`config.mk`:
```
export PLATFORM = ihp-sg13g2
export DESIGN_NAME = alu_issue
export DESIGN_NICKNAME = d
export VERILOG_FILES = /design/src/rtl/alu_issue.sv
export SDC_FILE = /design/constraint.sdc
export NUM_CORES = 1
export LEC_CHECK = 0
export BUFFER_PORTS_ARGS = -buffer_cell sg13g2_buf_2
export CAP_MARGIN = 30
export CORE_MARGIN = 20
export CORE_UTILIZATION = 56
export CTS_CLUSTER_DIAMETER = 50
export DETAILED_ROUTE_END_ITERATION = 10
export PLACE_DENSITY_LB_ADDON = 0.25
export SLEW_MARGIN = 40
export SYNTH_ARGS = -nofsm -noshare
export SYNTH_HDL_FRONTEND = slang
export SYNTH_SLANG_ARGS = --single-unit
```
`constraint.sdc`:
```
create_clock -name clk -period 9.39 [get_ports clk]
set_input_delay 2.817 -clock clk [delete_from_list [all_inputs] [get_ports clk]]
set_output_delay 2.817 -clock clk [all_outputs]
set_load 0.01 [all_outputs]
```
`src/rtl/alu_issue.sv`:
```
// alu_issue -- operand-issue stage in front of the 32-bit ALU.
//
// Decodes one RV32I instruction per accepted transfer into the ALU control
// code and the two ALU operands. The result is registered behind a
// valid/ready handshake with a two-entry skid buffer, so the outputs feed the
// ALU directly with no further logic.
//
// Optional feature: define ALU_ISSUE_FWD_EN to forward the ALU write-back
// result (fwd_*) onto rs1/rs2 in the accept cycle. Without it the fwd_* ports
// are present but ignored.
//
// Ports:
//   clk, rst            clock (rising edge), asynchronous active-high reset
//   in_valid/in_ready   upstream handshake; in_ready is a pure state decode
//   instr, pc           instruction word and its address
//   rs1_data, rs2_data  register-file read values
//   fwd_valid/rd/data   ALU write-back result, for optional forwarding
//   out_valid/out_ready downstream handshake towards the ALU
//   a, b, aluctr        ALU operands and control code
//   rd                  destination register, 0 when there is none
//   illegal             unsupported opcode (still transfers normally)

module alu_issue #(
    parameter int XLEN = 32
) (
    input  logic            clk,
    input  logic            rst,
    input  logic            in_valid,
    output logic            in_ready,
    input  logic [31:0]     instr,
    input  logic [XLEN-1:0] pc,
    input  logic [XLEN-1:0] rs1_data,
    input  logic [XLEN-1:0] rs2_data,
    input  logic            fwd_valid,
    input  logic [4:0]      fwd_rd,
    input  logic [XLEN-1:0] fwd_data,
    output logic            out_valid,
    input  logic            out_ready,
    output logic [XLEN-1:0] a,
    output logic [XLEN-1:0] b,
    output logic [3:0]      aluctr,
    output logic [4:0]      rd,
    output logic            illegal
);

    localparam logic [6:0] OPC_OP     = 7'b0110011;
    localparam logic [6:0] OPC_OP_IMM = 7'b0010011;
    localparam logic [6:0] OPC_LUI    = 7'b0110111;
    localparam logic [6:0] OPC_AUIPC  = 7'b0010111;
    localparam logic [6:0] OPC_JAL    = 7'b1101111;
    localparam logic [6:0] OPC_JALR   = 7'b1100111;
    localparam logic [6:0] OPC_LOAD   = 7'b0000011;
    localparam logic [6:0] OPC_STORE  = 7'b0100011;
    localparam logic [6:0] OPC_BRANCH = 7'b1100011;

    localparam logic [3:0] CTL_ADD  = 4'b0000;
    localparam logic [3:0] CTL_SUB  = 4'b1000;
    localparam logic [3:0] CTL_SLT  = 4'b0010;
    localparam logic [3:0] CTL_SLTU = 4'b0011;
    localparam logic [3:0] CTL_PASS = 4'b1111;

    // One decoded operation; the skid entry is stored in this form too.
    typedef struct packed {
        logic [XLEN-1:0] a;
        logic [XLEN-1:0] b;
        logic [3:0]      ctl;
        logic [4:0]      rd;
        logic            ill;
    } entry_t;

    typedef enum logic [1:0] {EMPTY, ONE, FULL} state_t;

    state_t          state, state_next;
    entry_t          dec, out_q, skid_q;
    logic            accept, consume;
    logic            load_out, load_skid, out_from_skid;
    logic [XLEN-1:0] src1, src2;

    // ---------------------------------------------------------------- forwarding
`ifdef ALU_ISSUE_FWD_EN
    // x0 is never forwarded: it always reads as zero from the register file.
    assign src1 = (fwd_valid && fwd_rd != 5'd0 && fwd_rd == instr[19:15]) ? fwd_data : rs1_data;
    assign src2 = (fwd_valid && fwd_rd != 5'd0 && fwd_rd == instr[24:20]) ? fwd_data : rs2_data;
`else
    logic unused_fwd;
    assign unused_fwd = ^{fwd_valid, fwd_rd, fwd_data};
    assign src1 = rs1_data;
    assign src2 = rs2_data;
`endif

    // -------------------------------------------------------------------- decode
    logic [6:0]      opcode;
    logic [2:0]      funct3;
    logic [XLEN-1:0] imm_i, imm_s, imm_u;

    assign opcode = instr[6:0];
    assign funct3 = instr[14:12];
    assign imm_i  = {{(XLEN-12){instr[31]}}, instr[31:20]};
    assign imm_s  = {{(XLEN-12){instr[31]}}, instr[31:25], instr[11:7]};
    assign imm_u  = {instr[31:12], 12'b0};

    // NOTE: every signal written here gets a default first, so no path through
    // the case can leave it unassigned and infer a latch.
    always_comb begin
        dec = '0;
        unique case (opcode)
            OPC_OP: begin
                dec.a   = src1;
                dec.b   = src2;
                // funct7[5] only distinguishes sub and sra.
                dec.ctl = {(funct3 == 3'b000 || funct3 == 3'b101) & instr[30], funct3};
                dec.rd  = instr[11:7];
            end
            OPC_OP_IMM: begin
                dec.a   = src1;
                dec.b   = (funct3 == 3'b001 || funct3 == 3'b101)
                          ? {{(XLEN-5){1'b0}}, instr[24:20]} : imm_i;
                dec.ctl = {(funct3 == 3'b101) & instr[30], funct3};
                dec.rd  = instr[11:7];
            end
            OPC_LUI: begin
                dec.b   = imm_u;
                dec.ctl = CTL_PASS;
                dec.rd  = instr[11:7];
            end
            OPC_AUIPC: begin
                dec.a   = pc;
                dec.b   = imm_u;
                dec.ctl = CTL_ADD;
                dec.rd  = instr[11:7];
            end
            OPC_JAL, OPC_JALR: begin
                // Link value pc+4 is computed by the ALU.
                dec.a   = pc;
                dec.b   = XLEN'(4);
                dec.ctl = CTL_ADD;
                dec.rd  = instr[11:7];
            end
            OPC_LOAD: begin
                dec.a   = src1;
                dec.b   = imm_i;
                dec.ctl = CTL_ADD;
                dec.rd  = instr[11:7];
            end
            OPC_STORE: begin
                dec.a   = src1;
                dec.b   = imm_s;
                dec.ctl = CTL_ADD;
            end
            OPC_BRANCH: begin
                dec.a = src1;
                dec.b = src2;
                unique case (funct3[2:1])
                    2'b10:   dec.ctl = CTL_SLT;
                    2'b11:   dec.ctl = CTL_SLTU;
                    default: dec.ctl = CTL_SUB;
                endcase
            end
            default: dec.ill = 1'b1;
        endcase
    end

    // ---------------------------------------------------------------- skid FSM
    assign in_ready  = (state != FULL);
    assign out_valid = (state != EMPTY);
    assign accept    = in_valid & in_ready;
    assign consume   = out_valid & out_ready;

    // NOTE: sequential state uses non-blocking assignments so every register
    // samples pre-edge values regardless of process ordering.
    always_ff @(posedge clk or posedge rst) begin
        if (rst) state <= EMPTY;
        else     state <= state_next;
    end

    always_comb begin
        state_next    = state;
        load_out      = 1'b0;
        load_skid     = 1'b0;
        out_from_skid = 1'b0;
        unique case (state)
            EMPTY: if (accept) begin
                load_out   = 1'b1;
                state_next = ONE;
            end
            ONE: begin
                if (accept && consume) begin
                    load_out = 1'b1;
                end else if (accept) begin
                    load_skid  = 1'b1;
                    state_next = FULL;
                end else if (consume) begin
                    state_next = EMPTY;
                end
            end
            FULL: if (consume) begin
                out_from_skid = 1'b1;
                state_next    = ONE;
            end
            default: state_next = EMPTY;
        endcase
    end

    // NOTE: the data registers are reset as well because the outputs drive the
    // ALU directly and must read as zero after reset.
    always_ff @(posedge clk or posedge rst) begin
        if (rst) begin
            out_q  <= '0;
            skid_q <= '0;
        end else begin
            if (load_out)           out_q <= dec;
            else if (out_from_skid) out_q <= skid_q;
            if (load_skid)          skid_q <= dec;
        end
    end

    assign a       = out_q.a;
    assign b       = out_q.b;
    assign aluctr  = out_q.ctl;
    assign rd      = out_q.rd;
    assign illegal = out_q.ill;

endmodule
```
## Word-level counts from Yosys, hierarchy flattened

Index checks and enable logic that the tools add are counted.

| word-level totals | value |
|---|---|
| bits in latches | 0 |
| output and inout bits | 76 |
| RAM bits | 0 |
| memory bits (read-only) | 0 |
| register bits | 150 |
| memories | 0 |

| cells by class | value |
|---|---|
| reduce and logical (&&, ||, !) cells | 13 |
| shift operators | 0 |
| order comparisons | 0 |
| multipliers | 0 |
| eq/ne operators | 20 |
| div/mod/pow operators | 0 |
| add/sub/neg operators | 0 |
| bitwise gates (word level) | 4 |
| multiplexer cells | 21 |

Operators with widths:

| cell | count |
|---|---|
| $pmux W36 S8 | 1 |
| $mux W74 | 2 |
| $pmux W32 S2 | 1 |
| $mux W32 | 1 |
| $eq A7 B6 Y1 const B | 3 |
| $eq A7 B7 Y1 const B | 3 |
| $eq A7 B5 Y1 const B | 2 |
| $mux W2 | 5 |
| $reduce_or A9 Y1 | 1 |
| $ne A2 B2 Y1 const B | 4 |
| $pmux W4 S2 | 1 |
| $eq A7 B2 Y1 const B | 1 |
| $mux W1 | 7 |
| $reduce_or A7 Y1 | 1 |
| $eq A2 B2 Y1 const B | 3 |
| $pmux W2 S3 | 1 |
| $mux W5 | 1 |
| $reduce_or A5 Y1 | 1 |
| $and A1 B1 Y1 | 4 |
| $reduce_and A4 Y1 | 1 |
| $reduce_bool A2 Y1 | 2 |
| $eq A3 B1 Y1 const B | 1 |
| $eq A3 B3 Y1 const B | 1 |
| $logic_not A3 Y1 | 1 |
| other kinds (8) | 9 |

## Logic depth before layout (Yosys ltp)

| depth | value |
|---|---|
| word-level depth | 6 |
| depth in mapped cells | 8 |
| depth with buffers taken out | 5 |

## Worst setup path after synthesis

No wires, ideal clock.

| timing | value |
|---|---|
| path kind | input to register |
| from | input port instr[3] |
| to | register out_q (netlist bit b[12]) |
| data arrival time | 3.694 ns |
| buffers on the path | 3 |
| data required time | 9.271 ns |
| stages | 8 |
| path slack | 5.577 ns |
| path through | nand3b_1 > buf_4 > or2_1 > buf_4 > nor3_2 > nand3_1 > buf_4 > nand3_1 |

| between the ends | value |
|---|---|
| word-level cells in the longest chain between the ends | 4 |

Ends and longest elaborated chain:

| what | RTL line | RTL |
|---|---|---|
| start: declaration | 30 | `input logic [31:0] instr,` |
| $eq A7 B7 Y1 | 106 | `unique case (opcode)` |
| $reduce_or A2 Y1 | 106 |  |
| $pmux W36 S8 (*) | 106 |  |
| $mux W74 (*) | 211 | `if (load_out) out_q <= dec;` |
| end signal: assignment | 212 | `else if (out_from_skid) out_q <= skid_q;` |
| end: declaration | 74 | `entry_t dec, out_q, skid_q;` |

Mark *: on every way between the ends. The rest lies on a longest branch, timed or not.
A chain may end at the register's enable or synchronous reset.

## Final worst setup path

| timing | value |
|---|---|
| from | input port instr[3] |
| to | register out_q (netlist bit b[17]) |

The elaborated chain is that of the path after synthesis.

==> metrics.txt <==
core area around 0.022 sq mm; net switching power approximately 370 uW; arrival time at the worst endpoint about 4.6 ns; Detailed Route WL 31.2 mm; CP max stage cell nand3_1; GRT Total Usage 11.4%; critical path class primary input to register; unrepaired setup endpoints after global routing no; max-fanout violation count 1; sequential area share after synthesis 57.6%; WHS Path Cells 2; share of cells above drive strength 1 25.6%; compound-gate portion of the synthesized area between 20% and 30%; worst vdd ir between 2 and 2.5 mV; n_taps 0; mux contribution to synthesized area 2.70%; IO Pins around 250; Layout Area Growth over Synthesis 27.7%; Seq cells post-synth 150; Setup-failing EPs final 0; cts bufs inserted 49; syn_nets 892; reg2reg path depth 10; number of gates resized after CTS 0; largest net degree at the start of global routing 17; worst reg-to-reg setup slack 7.52 ns; n_diodes 0; cell area after synthesis around 0.013 sq mm; CP top delay family simple AND/OR/NAND/NOR gates; CP Capture Type register; initial antenna violation count 0; critical-path cell list buf_2 > nand3b_1 > or2_1 > nor3_2 > buf_1 > nand3_1 > buf_1 > buf_1 > nand3_1; Die X 191 um; failing checks max-fanout violations; Final HPWL DP 24.4 mm; post-synth cell types 26; Metal3 wire len 13.7 mm; wire per inst roughly 30 um; Worst Tran Pin Value 0.681 ns; Max Used Layer Metal5; CTS tree done; Sw Share 19.1%; Clk pwr share 37.5%; synthesized area per cell 17.7 sq um; min cycle time layout about 4.4 ns; Row Count 39; Reg clk slew, reported paths roughly 0.020 ns; Via-to-Cell Ratio roughly 6.5; Post-route DRC 0; PD cells 120 mW/mm^2; most used cell, CP buf_1; layout net count around 1200; Clock Tree Root buf_8; fmax 0.230 GHz; Slew Viols, Final 0; XOR/XNOR Fraction of Synth Area less than 1%; worst hold start skid_q[68]; Sink Count 150; Gate Count Post-Synth 722; first-pass GRT wire length between 40 and 50 mm; worst skew pair latency 0.37 ns; vias in the first global route 6687; die height 191 um; Req. time, crit path 9.64 ns; Max Clock Skew 0.00786 ns; Hold Slack 0.283 ns; WL Metal4 891 um; FF-to-FF Start state[0]; CP max FO 8; worst path bufs/invs 4; Layout Utilization 73.3%; main combinational cell family by area after synthesis compound AO/OA/AOI/OAI gates; Slew HR 72.8%; Pint 1580 uW; Post-CTS Repair Setup Buffers 0; Hold Path Class register to register; IO buf count 207; register share of total power 52.4%; clock buffer depth 3; worst setup margin 5.03 ns; Synth warnings 1; Filler cells 971; end of the worst hold path skid_q[68]; endpoints failing hold 0; status finished, violations left; simple-gate share of the synthesized area a little under an eighth; Overflow after GRT 0; hold buffer count at cts 0; Startpoint Class primary input; die area 0.0365 sq mm; Metal2 Wirelength ~17 mm; Pleak 0.497 uW; initial detailed-routing violation count 450; dpl ws 4.69 ns; Routed Antenna Nets 0; RePlAce Congestion 0.594; maxcap violations 0; DR vias 6644; Initial Util 57.4%; R2R Path End skid_q[64]; period utilization 46.4%; Comb pwr share 10.1%; H-tree Lvls 5; setup TNS 0 ns; slowest stage delay, CP roughly 0.33 ns; drt first pass iters 5
-- worst register-to-register path: stages (launching register included) --
cell and delay (ns):
dfrbpq_1 0.20, nand2b_1 0.11, nand2b_1 0.19, buf_1 0.18, buf_1 0.17, buf_1 0.18, buf_1 0.16, buf_1 0.16
buf_1 0.20, nand2_1 0.12, o21ai_1 0.06
-- synth_stat cells, drive strengths merged --
| master | count | area share, % |
|---|---|---|
| nand2b | 26 | 1.9 |
| nor2b | 8 | 0.57 |
| mux2 | 19 | 2.7 |
| buf | 64 | 4.7 |
| a221oi | 23 | 2.6 |
| nand3b | 1 | 0.10 |
| o21ai | 97 | 6.9 |
| nand3 | 22 | 1.6 |
| nor4 | 3 | 0.26 |
| a22oi | 120 | 10 |
| xnor2 | 1 | 0.11 |
| a21oi | 9 | 0.73 |
| inv | 51 | 2.2 |
| or2 | 3 | 0.21 |
| a21o | 5 | 0.50 |
| nor2 | 24 | 1.4 |
| and2 | 7 | 0.50 |
| nand2 | 85 | 4.8 |
| nor3 | 4 | 0.40 |
| dfrbpq | 150 | 58 |
-- kinds of logic after synthesis --
logic type | after synthesis
simple gates | 183
mux | 19
flops | 150
compound gates | 254
xor+xnor | 1
buf+inv | 115
-- through the flow --
stage | cells | power, uW | cell area [sq um]
2_1_floorplan | 722 | 1130 | 12800
3_3_place_gp | 962 | 1220 | 14700
3_5_place_dp | 962 | 1230 | 14700
4_1_cts | 1021 | 1960 | 16300
5_1_grt | 1021 | 2020 | 16300
6_report | 1021 | 1960 | 16300
-- registers in the layout, summed over array words and instances (netlist names) --
register	flops
rd	5
skid_q	74
illegal	1
b	32
a	32
state	2
aluctr	4
-- cells in the final DEF, fill, tap and decap left out, types with 19 or more instances in the layout --
cell,count
buf_2,207
dfrbpq_1,150
a22oi_1,120
o21ai_1,97
buf_1,97
nand2_1,85
inv_1,61
buf_8,33
nand2b_1,25
nor2_1,24
a221oi_1,23
nand3_1,22
mux2_1,19
-- worst max-delay path by stage --
stage | start | to | slack (ns) | cells past startpoint
5_1_grt | instr[6] | a[1] | 4.95 | 10
3_5_place_dp | instr[3] | b[15] | 4.69 | 9
6_report | instr[3] | b[17] | 5.03 | 9
2_1_floorplan | rst | a[0] | 3.81 | 1
4_1_cts | instr[3] | b[13] | 5.08 | 9
3_3_place_gp | instr[3] | b[14] | 4.77 | 9
-- cell type report --
| type | instances | area [sq um] | share of cell area, % |
|---|---|---|---|
| sequential | 150 | 7350 | 45.1 |
| multi-input combinational | 457 | 4530 | 27.8 |
| clock inverter | 10 | 54.4 | 0.334 |
| timing repair buffer | 304 | 2580 | 15.8 |
| inverter | 51 | 278 | 1.70 |
| clock buffer | 49 | 1500 | 9.23 |
-- metal layers --
| metal | vias up | GRT usage (%) |
|---|---|---|
| Metal1 | 3299 | - |
| Metal3 | 184 | 17.5 |
| Metal4 | 2 | 0.222 |
| Metal2 | 3159 | 29.1 |
| Metal5 | - | 0 |
-- power groups by stage --
stage | Clock (uW) | Sequential, uW | Combinational (uW)
2_1_floorplan | 0 | 1040 | 95.9
3_3_place_gp | 0 | 1030 | 187
3_5_place_dp | 0 | 1030 | 195
4_1_cts | 737 | 1030 | 197
5_1_grt | 767 | 1030 | 217
6_report | 734 | 1030 | 198
No activity file was read; power rests on OpenSTA's default activity.
